**config.mk**
```make
export PLATFORM = ihp-sg13g2
export DESIGN_NAME = line_edit_buf_flat
export DESIGN_NICKNAME = d
export VERILOG_FILES = /design/src/rtl/line_edit_buf_if.sv /design/src/rtl/line_edit_buf.sv /design/src/flat_wrapper.sv
export SDC_FILE = /design/constraint.sdc
export NUM_CORES = 1
export LEC_CHECK = 0
export ABC_AREA = 1
export BUFFER_PORTS_ARGS = -buffer_cell sg13g2_buf_2
export CORE_UTILIZATION = 55
export DETAILED_ROUTE_END_ITERATION = 8
export GPL_TIMING_DRIVEN = 1
export PLACE_DENSITY = 0.73
export SYNTH_ARGS = -nofsm -noshare
export SYNTH_HDL_FRONTEND = slang
export SYNTH_SLANG_ARGS = --single-unit
```
**constraint.sdc**
```tcl
create_clock -name clk -period 1.8 [get_ports clk]
set_clock_uncertainty 0.1 [all_clocks]
set_input_delay 0.36 -clock clk [delete_from_list [all_inputs] [get_ports clk]]
set_output_delay 0.36 -clock clk [all_outputs]
set_load 0.005 [all_outputs]
```
**src/rtl/line_edit_buf_if.sv**
```systemverilog
`default_nettype none
// ============================================================================
//  Module      : line_edit_buf_if
//  Description : Key-event handshake bundle between the key classifier
//                (master) and the line edit buffer (slave).
//                  key_valid  - event present this cycle
//                  key_ready  - slave can accept; transfer on valid & ready
//                  key_code   - 0 NOP, 1 CHAR, 2 LEFT, 3 RIGHT, 4 DEL,
//                               5 BKSP, 6 ENTER, 7 reserved
//                  key_char   - byte to insert, meaningful with CHAR only
//  Revision    : 1.0  initial release
// ============================================================================
interface line_edit_buf_if;
  logic       key_valid;
  logic       key_ready;
  logic [2:0] key_code;
  logic [7:0] key_char;

  modport master (output key_valid, output key_code, output key_char,
                  input  key_ready);
  modport slave  (input  key_valid, input  key_code, input  key_char,
                  output key_ready);
endinterface
`default_nettype wire

```
**src/rtl/line_edit_buf.sv**
```systemverilog
`default_nettype none
// ============================================================================
//  Module      : line_edit_buf
//  Description : Editable line buffer with cursor. Accepts decoded key
//                events, shifts the tail one byte per clock on mid-line
//                insert/delete, and publishes a finished line on ENTER.
//  Ports       : clk, reset (async, active-high)
//                key        - key-event handshake (slave modport)
//                cursor     - insert position, 0..length
//                length     - valid bytes, 0..DEPTH
//                rd_addr    - buffer read address
//                rd_data    - combinational buf[rd_addr]
//                line_done  - one-cycle pulse when ENTER is accepted
//                line_len   - length of last completed line (held)
//                ovf        - one-cycle pulse when a CHAR is dropped (full)
//  Revision    : 1.0  initial release
// ============================================================================
module line_edit_buf #(
  parameter  int DEPTH = 32,
  localparam int LW    = $clog2(DEPTH + 1)
) (
  input  wire            clk,
  input  wire            reset,
  line_edit_buf_if.slave key,
  output logic [LW-1:0]  cursor,
  output logic [LW-1:0]  length,
  input  wire  [LW-1:0]  rd_addr,
  output logic [7:0]     rd_data,
  output logic           line_done,
  output logic [LW-1:0]  line_len,
  output logic           ovf
);

  localparam int            AW   = $clog2(DEPTH);
  localparam logic [LW-1:0] ONE  = LW'(1);
  localparam logic [LW-1:0] FULL = LW'(DEPTH);

  // Codes 0 (NOP) and 7 (reserved) fall through to "no effect".
  localparam logic [2:0] K_CHAR  = 3'd1;
  localparam logic [2:0] K_LEFT  = 3'd2;
  localparam logic [2:0] K_RIGHT = 3'd3;
  localparam logic [2:0] K_DEL   = 3'd4;
  localparam logic [2:0] K_BKSP  = 3'd5;
  localparam logic [2:0] K_ENTER = 3'd6;

  typedef enum logic [1:0] {
    IDLE    = 2'd0,
    SHIFT_R = 2'd1,
    SHIFT_L = 2'd2,
    COMMIT  = 2'd3
  } state_t;

  state_t        state, state_n;
  logic [LW-1:0] cursor_n, length_n, line_len_n;
  logic [LW-1:0] idx, idx_n;      // current shift target position
  logic [7:0]    ch, ch_n;        // latched character for insert
  logic          ins, ins_n;      // COMMIT flavour: 1 insert, 0 delete
  logic          line_done_n, ovf_n;

  logic [7:0]    mem [0:DEPTH-1];
  logic          we;
  logic [LW-1:0] waddr;
  logic [7:0]    wdata;

  logic [LW-1:0] idx_m1, idx_p1;
  logic [7:0]    mem_m1, mem_p1;

  assign idx_m1 = idx - ONE;
  assign idx_p1 = idx + ONE;
  assign mem_m1 = mem[idx_m1[AW-1:0]];
  assign mem_p1 = mem[idx_p1[AW-1:0]];
  assign rd_data = mem[rd_addr[AW-1:0]];

  assign key.key_ready = (state == IDLE);

  // Address bits above the storage index width are never needed to
  // select a byte; fold them into a sink so they are visibly consumed.
  generate
    if (LW > AW) begin : g_unused_hi
      logic unused_hi;
      assign unused_hi = ^{idx_m1[LW-1:AW], idx_p1[LW-1:AW], rd_addr[LW-1:AW]};
    end
  endgenerate

  // --------------------------------------------------------------------------
  // Next-state / datapath
  // --------------------------------------------------------------------------
  always_comb begin
    state_n     = state;
    cursor_n    = cursor;
    length_n    = length;
    line_len_n  = line_len;
    idx_n       = idx;
    ch_n        = ch;
    ins_n       = ins;
    line_done_n = 1'b0;
    ovf_n       = 1'b0;
    we          = 1'b0;
    waddr       = idx;
    wdata       = ch;

    case (state)
      IDLE: begin
        if (key.key_valid) begin
          case (key.key_code)
            K_LEFT: begin
              if (cursor != '0) cursor_n = cursor - ONE;
            end
            K_RIGHT: begin
              if (cursor != length) cursor_n = cursor + ONE;
            end
            K_ENTER: begin
              line_done_n = 1'b1;
              line_len_n  = length;
              length_n    = '0;
              cursor_n    = '0;
            end
            K_CHAR: begin
              if (length == FULL) begin
                ovf_n = 1'b1;
              end else begin
                ch_n    = key.key_char;
                ins_n   = 1'b1;
                idx_n   = length;   // first shift writes buf[length]
                state_n = (length != cursor) ? SHIFT_R : COMMIT;
              end
            end
            K_DEL: begin
              if (cursor != length) begin
                ins_n   = 1'b0;
                idx_n   = cursor;
                // Tail exists only if more than one byte follows the cursor.
                state_n = (cursor + ONE != length) ? SHIFT_L : COMMIT;
              end
            end
            K_BKSP: begin
              if (cursor != '0) begin
                cursor_n = cursor - ONE;
                ins_n    = 1'b0;
                idx_n    = cursor - ONE;
                // Delete at cursor-1: shift count is length - cursor.
                state_n  = (cursor != length) ? SHIFT_L : COMMIT;
              end
            end
            default: ;
          endcase
        end
      end

      SHIFT_R: begin
        we    = 1'b1;
        waddr = idx;
        wdata = mem_m1;
        if (idx == cursor + ONE) state_n = COMMIT;
        else                     idx_n   = idx_m1;
      end

      SHIFT_L: begin
        we    = 1'b1;
        waddr = idx;
        wdata = mem_p1;
        // Last move is into position length-2.
        if (idx_p1 + ONE == length) state_n = COMMIT;
        else                        idx_n   = idx_p1;
      end

      COMMIT: begin
        state_n = IDLE;
        if (ins) begin
          we       = 1'b1;
          waddr    = cursor;
          wdata    = ch;
          cursor_n = cursor + ONE;
          length_n = length + ONE;
        end else begin
          length_n = length - ONE;
        end
      end

      default: state_n = IDLE;
    endcase
  end

  // --------------------------------------------------------------------------
  // State and control registers
  // --------------------------------------------------------------------------
  always_ff @(posedge clk or posedge reset) begin
    if (reset) begin
      state     <= IDLE;
      cursor    <= '0;
      length    <= '0;
      line_len  <= '0;
      idx       <= '0;
      ch        <= '0;
      ins       <= 1'b0;
      line_done <= 1'b0;
      ovf       <= 1'b0;
    end else begin
      state     <= state_n;
      cursor    <= cursor_n;
      length    <= length_n;
      line_len  <= line_len_n;
      idx       <= idx_n;
      ch        <= ch_n;
      ins       <= ins_n;
      line_done <= line_done_n;
      ovf       <= ovf_n;
    end
  end

  // Storage is deliberately not reset; a write coinciding with reset is
  // dropped so an interrupted shift leaves no partial commit behind.
  always_ff @(posedge clk) begin
    if (we && !reset) mem[waddr[AW-1:0]] <= wdata;
  end

endmodule
`default_nettype wire

```
**src/flat_wrapper.sv**
```systemverilog
// flat-port wrapper written by rule: the top's interface ports become plain ports
module line_edit_buf_flat 
#(
  parameter  int DEPTH = 32,
  localparam int LW    = $clog2(DEPTH + 1)
)
  (clk, reset, cursor, length, rd_addr, rd_data, line_done, line_len, ovf, key_key_valid, key_key_code, key_key_char, key_key_ready);
  line_edit_buf_if key_i ();
  input  wire clk;
  input  wire reset;
  output logic [LW-1:0] cursor;
  output logic [LW-1:0] length;
  input  wire  [LW-1:0] rd_addr;
  output logic [7:0] rd_data;
  output logic line_done;
  output logic [LW-1:0] line_len;
  output logic ovf;
  input wire logic [$bits(key_i.key_valid)-1:0] key_key_valid;
  input wire logic [$bits(key_i.key_code)-1:0] key_key_code;
  input wire logic [$bits(key_i.key_char)-1:0] key_key_char;
  output wire logic [$bits(key_i.key_ready)-1:0] key_key_ready;
  assign key_i.key_valid = key_key_valid;
  assign key_i.key_code = key_key_code;
  assign key_i.key_char = key_key_char;
  assign key_key_ready = key_i.key_ready;
  line_edit_buf #(.DEPTH(DEPTH)) u_core (.clk(clk), .reset(reset), .key(key_i), .cursor(cursor), .length(length), .rd_addr(rd_addr), .rd_data(rd_data), .line_done(line_done), .line_len(line_len), .ovf(ovf));
endmodule
```
==> summary.txt, run 1 <==
Outcome
  – Run status: finished with violations
  – Failing checks: negative setup slack

Clocking
  – Clock sinks: 293
  – CTS max path bufs: 3
  – Worst-skew pair later-pin latency: 340 ps
  – CTS Buf Count: 46
  – CTS Root Cell: buf_8
  – # hold bufs at CTS: 0
  – H-Tree Depth: 3
  – CTS tree: built
  – Clock-pin slew on the worst setup and hold paths: 30 ps

Route
  – Routed wire per std cell: 28.54 um
  – # DRC: 0
  – DRT iter0 DRCs: 2,063
  – Antenna viol nets, final: 0
  – DRT Wirelength: 106,800 um
  – Via count: 23,070
  – Vias per inst: 6.162
  – Detailed Routing Iterations Pass 1: 5

Finish
  – Area of the multi-input gates: 0.02065 mm^2
  – Share of cells above drive strength 1: 0.2682
  – Fin area: 0.05043 mm^2
  – Area grow syn2layout: 30.76%
  – Fill cells: 3,056
  – # nets final: 3,762
  – Reg area: 0.01437 mm^2
  – N_diodes: 0

Yosys
  – Top-area cell type share of the netlist area: 0.3722
  – Seq/Total Area, Yosys: 0.3722
  – Synth Register Bits: 293
  – Mapped Cells: 3,023
  – Synth Flop Type: dfrbpq_1
  – Syn Area/Cell: 12.76 um^2
  – Ys Warns: 1
  – Post-synth top cells: 1,017 x nand2_1, 293 x dfrbpq_1, 289 x o21ai_1
  – Dominant cell by count in the synthesized netlist: nand2_1
  – Cell taking the most area after synthesis: dfrbpq_1
  – Synth top area cells: dfrbpq_1 37%, nand2_1 19%, o21ai_1 6.8%, nand3_1 6.3%, buf_8 4.6%
  – Synthesized area: 0.03857 mm^2
  – Distinct cells, synth: 29

Critical path
  – Kind of end point of the critical path: flip-flop
  – Worst EP required: 1910 ps
  – Crit path launch type: flip-flop
  – Kind of critical path: reg -> reg
  – Arrival time worst endpoint: 2230 ps
  – CP Max Fanout: 8

STA
  – Fin. Hold Viols: 0
  – Final setup margin: -327.4 ps
  – Slew margin rel.: 0.8391
  – Worst-Margin Slew: 403.5 ps
  – Max-fanout violation count: 0
  – Period minus WS final: 2127 ps
  – Final Cycle Share: 1.182
  – Max Transition Viols Final: 0
  – Final setup fails: 264
  – Unrepaired setup endpoints after global routing: yes
  – Max frequency: 470.1 MHz
  – Setup_tns: -52,230 ps

Die
  – Io pins: 49
  – DIE WIDTH: 299.8 um
  – Rows: 69
  – Die area: 0.08989 mm^2
  – Initial core utilization: 0.5591
  – Tap cells: 0
  – Die Ht: 299.8 um
  – Core area: 0.06898 mm^2

Global routing
  – Total gr overflow: 0
  – Initial antenna violation count: 0
  – Vias in the first global route: 21,070
  – Largest net degree at the start of global routing: 9
  – Gr usage total: 0.1472
  – First-pass GRT wire length: 152,200 um

Min path
  – Worst Hold Class: in -> reg

Placed design
  – Input/output buffers: 47
  – Dpl hpwl: 82,100 um
  – Placed Area: 0.04386 mm^2
  – Routability congestion estimate from global placement: 0.6235

Job
  – Max Cap Violations: 0
flip-flops by register name (all words and copies together) (netlist names):
| signal | count |
|---|---|
| u_core.line_len | 6 |
| u_core.cursor | 6 |
| u_core.idx | 6 |
| u_core.line_done | 1 |
| u_core.ch | 8 |
| u_core.ins | 1 |
| u_core.length | 6 |
| u_core.state | 2 |
| u_core.ovf | 1 |
| u_core.mem | 256 |
cell usage in the layout, fill, tap and decap left out, drive strengths merged:
cell / instances
o21ai: 289
xnor2: 30
buf: 703
tiehi: 256
and2: 13
nor3: 13
a22oi: 29
xor2: 7
dfrbpq: 293
nand3: 266
mux2: 12
nand4: 2
nor2b: 12
a221oi: 4
nor4: 3
nand2b: 90
inv: 220
a21oi: 183
a21o: 19
nor2: 149
nand2: 1151
critical path: stages (launching register included):
cell	delay [ps]
dfrbpq_2	220
buf_8	90
nor2_2	110
nand2_2	90
nand2_2	50
nand2_2	140
buf_8	130
buf_4	80
nand2_1	50
nand3_1	110
nand3_1	60
nand3_1	170
nand2_1	80
nand3_1	130
buf_2	130
buf_8	100
buf_16	90
nand2_2	40
nand2_2	50
cells by family (layout without fill, tap and decap cells):
group / after synthesis / in the layout / share of synthesized area
buf+inv: 457 / 923 / 0.1293
xor+xnor: 37 / 37 / 0.01392
compound gates: 524 / 524 / 0.1269
simple gates: 1699 / 1699 / 0.3519
flops: 293 / 293 / 0.3722
mux: 12 / 12 / 0.005645
other cells: 1 / 256 / 0.0001882
what timing repair did:
item / CTS / global route
pin swaps: 54 / 107
setup endpoints to repair: 264 / 270
setup buffers: 42 / 41
gates cloned: 0 / 0
hold endpoints to repair: 0 / 0
resized for setup: 194 / 424
layer usage:
| layer | routed length (um) | up-vias | global-route usage | share of wire |
|---|---|---|---|---|
| Metal5 | 300 | - | 0 | 0.0028 |
| Metal4 | 12170 | 39 | 0.02117 | 0.11 |
| Metal3 | 44480 | 1524 | 0.2266 | 0.42 |
| Metal2 | 49890 | 10450 | 0.3551 | 0.47 |
| Metal1 | - | 11060 | - | - |
cell type report:
cell class,count,area share
multi-input combinational,2272,0.4094
sequential,293,0.2849
timing repair buffer,653,0.1997
clock buffer,50,0.04065
tie,256,0.03684
inverter,220,0.02853
metrics by stage:
stage / setup slack [ps] / utilization / hold WS [ps] / cells
finish: -327.4 / 0.7311 / 114.5 / 3744
global route: -380.0 / 0.7311 / 74.22 / 3744
CTS: -191.3 / 0.6916 / 77.18 / 3710
detailed placement: -449.3 / 0.6359 / 181.0 / 3620
global placement: -268.9 / 0.6354 / 179.5 / 3616
floorplan: 103.2 / - / 169.2 / 3278
worst paths after layout:
path | start | endpoint | slack (ps) | depth (start not counted)
hold reg to reg | u_core.line_len[3] | u_core.line_len[3] | 190 | 2
min in group asynchronous | reset | u_core.line_len[5] | 360 | 2
setup / recovery | u_core.idx[0] | u_core.mem[9][5] | -330 | 18
setup reg to reg | u_core.idx[0] | u_core.mem[9][5] | -330 | 18
hold / removal | key_key_char[6] | u_core.ch[6] | 110 | 3
max in group asynchronous | reset | u_core.ch[5] | 850 | 4
Power of run 1 is left out: the tool's default activity adds up to more than one toggle a clock period on the data nets, which glitch-free logic cannot reach.
==> inputs of run 2 (changes only) <==
--- a/config.mk
+++ b/config.mk
@@ -5,7 +5,6 @@
 export SDC_FILE = /design/constraint.sdc
 export NUM_CORES = 1
 export LEC_CHECK = 0
-export ABC_AREA = 1
 export BUFFER_PORTS_ARGS = -buffer_cell sg13g2_buf_2
 export CORE_UTILIZATION = 55
 export DETAILED_ROUTE_END_ITERATION = 8
==> run 2 against run 1 <==
Effect of this change:
- the run still ends with negative setup slack unresolved
- register-to-register slack improved by 60 ps
- cell area decreased by 1.9%
- area after synthesis decreased by 3.0%
- via count decreased by 7.6%
- synthesized cell count decreased by 24%
- first-iteration DRC count increased by 8.5%
==> summary.txt, run 2 <==
Critical path
  – Delay-heaviest family, CP: buffers and inverters
  – Slowest CP cell: nand4_1
  – Capture point of the worst reg-to-reg path: u_core.mem[10][1]
  – Worst EP required: 1910 ps (about the same)
  – Worst setup startpoint: u_core.idx[3]
  – Crit path launch type: flip-flop
  – CP Max Fanout: 8 (unchanged)
  – Arrival time worst endpoint: 2180 ps (-50 ps)
  – CP Buf/Inv Count: 6 (unchanged)
  – Kind of critical path: reg -> reg
  – Largest stage delay, worst path: 280 ps (+60 ps)
  – Worst path cell trace: buf_8 > xnor2_1 > buf_4 > buf_8 > nand2b_1 > nand3_1 > nand3_1 > nand4_1 > buf_4 > a221oi_1 > buf_4 > buf_2 > a21oi_2
  – Depth of the most critical reg-to-reg path: 13 (-5)
  – Cell mode on critical path: buf_4
  – Worst setup path endpoint: u_core.mem[10][1]
  – Reg2reg setup slack: -270 ps (+60 ps)
  – R2R Path Start: u_core.idx[3]
  – CP Depth: 13 (-5)
  – Kind of end point of the critical path: flip-flop

Clocking
  – Worst-skew pair later-pin latency: 340 ps (about the same)
  – Clock sinks: 293 (unchanged)
  – CTS max path bufs: 3 (unchanged)
  – CTS Root Cell: buf_8
  – # hold bufs at CTS: 0 (unchanged)
  – CTS Buf Count: 46 (unchanged)
  – H-Tree Depth: 3 (unchanged)
  – Clock-pin slew on the worst setup and hold paths: 30 ps (about the same)
  – CTS tree: built

Global routing
  – Initial antenna violation count: 0 (unchanged)
  – Vias in the first global route: 19,790 (-6.1%)
  – Gr usage total: 0.1518 (+0.004640)
  – Largest net degree at the start of global routing: 9 (unchanged)
  – Total gr overflow: 0 (unchanged)
  – First-pass GRT wire length: 154,200 um (+1.3%)

Yosys
  – Seq/Total Area, Yosys: 0.3838 (+0.01168)
  – Post-synth top cells: 346 x nor2_1, 302 x a21oi_1, 293 x dfrbpq_1
  – Top-area cell type share of the netlist area: 0.3838 (+0.01168)
  – Synth Flop Type: dfrbpq_1
  – Cell taking the most area after synthesis: dfrbpq_1
  – Synthesized area: 0.03740 mm^2 (-3.0%)
  – Mapped Cells: 2,287 (-24%)
  – Dominant cell by count in the synthesized netlist: nor2_1
  – Distinct cells, synth: 38 (+31%)
  – Synth Register Bits: 293 (unchanged)
  – Syn Area/Cell: 16.35 um^2 (+28%)
  – Synth top area cells: dfrbpq_1 38%, mux4_1 11%, a21oi_1 7.3%, mux2_1 6.9%, nor2_1 6.7%
  – Ys Warns: 1 (unchanged)

Die
  – Initial core utilization: 0.5593 (about the same)
  – Io pins: 49 (unchanged)
  – Tap cells: 0 (unchanged)
  – Core area: 0.06687 mm^2 (-3.1%)
  – DIE WIDTH: 295.8 um (-1.4%)
  – Rows: 68 (-1.4%)
  – Die Ht: 295.8 um (-1.4%)
  – Die area: 0.08747 mm^2 (-2.7%)

STA
  – Max Transition Viols Final: 0 (unchanged)
  – Period minus WS final: 2072 ps (-55.62 ps)
  – Max frequency: 482.7 MHz (+2.7%)
  – Fin. Hold Viols: 0 (unchanged)
  – Hold WS: 122.8 ps (+8.373 ps)
  – Worst-Margin Slew: 355.7 ps (-47.80 ps)
  – Final setup margin: -271.8 ps (+55.62 ps)
  – Max-fanout violation count: 0 (unchanged)
  – Final Cycle Share: 1.151 (-0.03090)
  – Slew margin rel.: 0.8582 (+0.01907)
  – Unrepaired setup endpoints after global routing: yes
  – Final setup fails: 261 (-1.1%)

Route
  – DRT Wirelength: 106,600 um (-0.25%)
  – Detailed Routing Iterations Pass 1: 5 (unchanged)
  – # DRC: 0 (unchanged)
  – DRT iter0 DRCs: 2,238 (+8.5%)
  – Antenna viol nets, final: 0 (unchanged)
  – Via count: 21,320 (-7.6%)
  – Routed wire per std cell: 35.59 um (+25%)
  – Vias per inst: 7.117 (+15%)

Job
  – Max Cap Violations: 0 (unchanged)

Placed design
  – DP Cell Count: 2,852 (-21%)
  – Place WS: -445.3 ps (+4.016 ps)
  – Dpl hpwl: 78,270 um (-4.7%)
  – Routability congestion estimate from global placement: 0.5623 (-9.8%)
  – Input/output buffers: 47 (unchanged)

Finish
  – Commonest non-fill, non-tap cell in the layout: nor2_1
  – Post-Layout Cell Count: 2,995 (-20%)
  – Most frequent cells in the layout: 343 x nor2_1, 277 x buf_1, 256 x tiehi
  – Number of flip-flops in the largest register: 256 (unchanged)
  – Reg area: 0.01443 mm^2 (+0.43%)
  – Area of the multi-input gates: 0.02107 mm^2 (+2.0%)
  – Share of cells above drive strength 1: 0.2631 (-0.005057)
  – N_diodes: 0 (unchanged)
  – Fill cells: 2,640 (-14%)
  – Area grow syn2layout: 32.22%
  – # nets final: 3,013 (-20%)

Min path
  – Worst Hold Class: in -> reg
  – Hold Path Depth: 2 (-1)
  – Worst Min Path Start: key_key_char[6]

Power and ir drop
  – Leakage: 1579 nW
  – Final Power: 0.04892 W
  – Pwr per Cell Area: 989.3 mW/mm^2
  – Worst vdd ir: 0.02249 V

Outcome
  – Failing checks: negative setup slack
  – Run status: finished with violations
==> run 2: worst min-delay path by stage <==
stage	end	slack, ps
after floorplan	u_core.mem[6][6]	170
after global placement	u_core.mem[13][0]	210
after detailed placement	u_core.line_len[5]	210
after CTS	u_core.ch[4]	90
after global routing	u_core.ch[0]	80
final	u_core.ch[6]	120
==> run 2: metal layers <==
metal | global-route usage | routed length (um) | part of all wire
Metal5 | 0.0003112 | 555 | 0.0052
Metal4 | 0.01973 | 12320 | 0.12
Metal3 | 0.2275 | 43910 | 0.41
Metal2 | 0.3771 | 49790 | 0.47
==> run 2: kinds of logic after synthesis <==
logic type | after synthesis | share of synthesized area
compound gates | 585 | 0.1579
xor+xnor | 33 | 0.01281
buf+inv | 319 | 0.08826
flops | 293 | 0.3838
mux | 251 | 0.1794
other cells | 1 | 0.0001941
simple gates | 805 | 0.1776
==> run 2: cell type report <==
| type | count | share of cell area |
|---|---|---|
| inverter | 43 | 0.004843 |
| sequential | 293 | 0.2918 |
| timing repair buffer | 679 | 0.1982 |
| multi-input combinational | 1674 | 0.4261 |
| tie | 256 | 0.03757 |
| clock buffer | 50 | 0.04146 |
==> run 2: power breakdown <==
group	switching, W	total [W]	internal (W)
Sequential	0.00231	0.0151	0.0128
Clock	0.00209	0.00571	0.00362
Combinational	0.0133	0.0281	0.0147
==> run 2: what timing repair did <==
item | 4_1_cts | 5_1_grt
endpoints found under the setup margin | 270 | 283
setup buffers | 58 | 47
gates resized for setup | 316 | 179
pin swaps | 74 | 62
==> run 2: stage by stage <==
step           setup TNS (ps)    util  area (um^2)
2_1_floorplan               0       -        39290
3_3_place_gp           -36090  0.6456        43170
3_5_place_dp           -80250  0.6457        43180
4_1_cts                -16950  0.7165        47910
5_1_grt                -55440  0.7395        49450
6_report               -32510  0.7395        49450
(Power assumes the default switching activity.)
==> inputs of run 3 (changes only) <==
--- a/config.mk
+++ b/config.mk
@@ -6,6 +6,7 @@
 export NUM_CORES = 1
 export LEC_CHECK = 0
 export BUFFER_PORTS_ARGS = -buffer_cell sg13g2_buf_2
+export CORE_MARGIN = 20
 export CORE_UTILIZATION = 55
 export DETAILED_ROUTE_END_ITERATION = 8
 export GPL_TIMING_DRIVEN = 1
==> run 3 against run 2 <==
Effect of this change:
- largest power group unchanged
- combinational power is 8.9% lower
- die area increased by 3.4%
- total power shrank 4.9%
- register-to-register slack gained 80 ps
- sequential power about the same
- first-iteration DRC count is 18% lower
- the run still ends with negative setup slack unresolved
- largest cell class unchanged
- sequential cell count stayed put
- non-clock buffer count down 51
- worst hold slack gained 6.2 ps
- cell area fell by 4.1%
- count of clock-buffer cells in the layout is the same
==> summary.txt, run 3 (synthesis results as in run 2) <==
STA
  – Hold WS: 129.1 ps (+6.240 ps)
  – Setup_tns: -27,960 ps (+4545 ps)
  – Fin. Hold Viols: 0 (unchanged)
  – Final Cycle Share: 1.109 (-0.04246)
  – Final setup margin: -195.3 ps (+76.43 ps)
  – Max Transition Viols Final: 0 (unchanged)
  – Final setup fails: 261 (unchanged)
  – Max frequency: 501.2 MHz (+3.8%)
  – Period minus WS final: 1995 ps (-76.43 ps)
  – Worst-Margin Slew: 277.2 ps (-78.44 ps)
  – Unrepaired setup endpoints after global routing: yes
  – Slew margin rel.: 0.8894 (+0.03129)
  – Max-fanout violation count: 0 (unchanged)

Critical path
  – CP Max Fanout: 7 (-1)
  – Cell mode on critical path: buf_8
  – Arrival time worst endpoint: 2090 ps (-90 ps)
  – Worst setup startpoint: u_core.idx[2]
  – Crit path launch type: flip-flop
  – Capture point of the worst reg-to-reg path: u_core.mem[17][4]
  – Worst path cell trace: buf_8 > xnor2_1 > buf_2 > buf_8 > buf_16 > mux2_1 > o21ai_1 > a22oi_1 > nand3b_1 > a22oi_1 > buf_8 > a21oi_2
  – Kind of end point of the critical path: flip-flop
  – Largest stage delay, worst path: 210 ps (-70 ps)
  – Worst EP required: 1900 ps (about the same)
  – Kind of critical path: reg -> reg
  – Depth of the most critical reg-to-reg path: 12 (-1)
  – R2R Path Start: u_core.idx[2]
  – Slowest CP cell: nand3b_1
  – Reg2reg setup slack: -200 ps (+80 ps)

Route
  – DRT iter0 DRCs: 1,826 (-18%)
  – Metal4 routed WL: 8960 um (-27%)
  – Detailed Routing Iterations Pass 1: 5 (unchanged)
  – DRT Wirelength: 100,400 um (-5.8%)
  – Via count: 20,420 (-4.2%)
  – Antenna viol nets, final: 0 (unchanged)
  – Vias per inst: 6.935 (-2.5%)
  – Metal2 WL: 48,270 um (-3.1%)
  – # DRC: 0 (unchanged)
  – DR WL Metal3: 42,870 um (-2.4%)
  – Routed wire per std cell: 34.09 um (-4.2%)

Job
  – Max Cap Violations: 0 (unchanged)

Die
  – DIE WIDTH: 300.8 um (+1.7%)
  – Io pins: 49 (unchanged)
  – Core area: 0.06687 mm^2 (unchanged)
  – Tap cells: 0 (unchanged)
  – Die area: 0.09046 mm^2 (+3.4%)
  – Rows: 68 (unchanged)
  – Die Ht: 300.8 um (+1.7%)
  – Initial core utilization: 0.5593 (unchanged)

Clocking
  – CTS Buf Count: 46 (unchanged)
  – CTS max path bufs: 3 (unchanged)
  – Clock-pin slew on the worst setup and hold paths: 30 ps (about the same)
  – # hold bufs at CTS: 0 (unchanged)
  – Worst-skew pair later-pin latency: 330 ps (about the same)
  – CTS Root Cell: buf_8
  – H-Tree Depth: 3 (unchanged)
  – Clock sinks: 293 (unchanged)
  – CTS tree: built

Placed design
  – Input/output buffers: 47 (unchanged)
  – Dpl hpwl: 77,480 um (-1.0%)
  – Routability congestion estimate from global placement: 0.5636 (+0.23%)
  – DP Cell Count: 2,840 (-0.42%)

Global routing
  – Largest net degree at the start of global routing: 9 (unchanged)
  – Total gr overflow: 0 (unchanged)
  – Gr usage total: 0.1383 (-0.01346)
  – First-pass GRT wire length: 143,700 um (-6.8%)
  – Initial antenna violation count: 0 (unchanged)
  – Vias in the first global route: 18,960 (-4.2%)

Finish
  – Layout Utilization: 0.7092 (-0.03031)
  – Number of flip-flops in the largest register: 256 (unchanged)
  – Share of cells above drive strength 1: 0.2191 (-0.04402)
  – Fill cells: 2,895 (+9.7%)
  – # nets final: 2,962 (-1.7%)
  – Most frequent cells in the layout: 343 x nor2_1, 278 x dfrbpq_1, 256 x buf_1, 256 x tiehi, 172 x a21oi_2
  – Area grow syn2layout: 26.80%
  – N_diodes: 0 (unchanged)
  – Commonest non-fill, non-tap cell in the layout: nor2_1
  – Post-Layout Cell Count: 2,944 (-1.7%)

Power and ir drop
  – Sequential power share: 0.328 (+0.019)
  – Final Power: 0.04655 W (-4.9%)
  – Pwr per Cell Area: 981.5 mW/mm^2 (-0.79%)
  – Leakage: 1632 nW (+3.3%)
  – Clk pwr share: 0.122 (+0.005)
  – Comb pwr share: 0.551 (-0.023)
  – Psw: 0.01676 W (-5.5%)
  – Power Internal: 0.02978 W (-4.5%)
  – Sw Ratio: 0.3601 (-0.002343)
  – Worst vdd ir: 0.02008 V (-11%)

Min path
  – Worst Hold End: u_core.ch[3]
  – Hold Path Depth: 2 (unchanged)
  – Worst Hold Class: in -> reg
  – Worst Min Path Start: key_key_char[3]

Outcome
  – Failing checks: negative setup slack
  – Run status: finished with violations
run 3: worst max path at each step:
stage,slack (ps),end,cells past startpoint
5_1_grt,-290,u_core.mem[18][4],12
4_1_cts,-140,u_core.mem[9][7],12
3_5_place_dp,-430,rd_data[3],9
2_1_floorplan,30,rd_data[6],6
6_report,-200,u_core.mem[17][4],12
3_3_place_gp,-300,u_core.mem[0][2],12
run 3: layout make-up:
class	count	area (um^2)	area share
Clock buffer	50	2050	0.04323
Timing Repair Buffer	628	8288	0.1748
Tie cell	256	1858	0.03918
Inverter	43	237.7	0.005012
Sequential cell	293	14380	0.3032
Multi-Input combinational cell	1674	20610	0.4346
run 3: timing repair:
item	4_1_cts	5_1_grt
setup endpoints to repair	270	274
setup buffers	27	35
pin swaps	30	49
resized for setup	86	216
run 3: layer usage:
| layer | vias to the layer above | GRT usage | share of wire |
|---|---|---|---|
| Metal5 | - | 0 | 0.0027 |
| Metal4 | 31 | 0.009979 | 0.089 |
| Metal1 | 9484 | - | - |
| Metal3 | 1283 | 0.2146 | 0.43 |
| Metal2 | 9620 | 0.3428 | 0.48 |
run 3: worst max-delay path, delay by kind of cell, from the launching register on:
family                    cells  cell delay (ps)
buffers and inverters         5              530
AOI/OAI and AO/OA             4              510
xor gates and xnor gates      1              160
and+or+nand+nor               1              210
DFF                           1              200
muxes                         1              170
run 3: power groups by stage:
stage	Clock [W]	Combinational (W)	Sequential (W)
finish	0.00566	0.0256	0.0152
global route	0.00589	0.0270	0.0154
CTS	0.00564	0.0220	0.0151
detailed placement	0	0.0208	0.0151
global placement	0	0.0203	0.0150
floorplan	0	0.0141	0.0140
run 3: per-stage QoR:
step / area (um^2) / setup WS, ps
2_1_floorplan: 39290 / 28.77
3_3_place_gp: 43050 / -301.2
3_5_place_dp: 43060 / -427.4
4_1_cts: 45900 / -139.7
5_1_grt: 47420 / -292.5
6_report: 47420 / -195.3
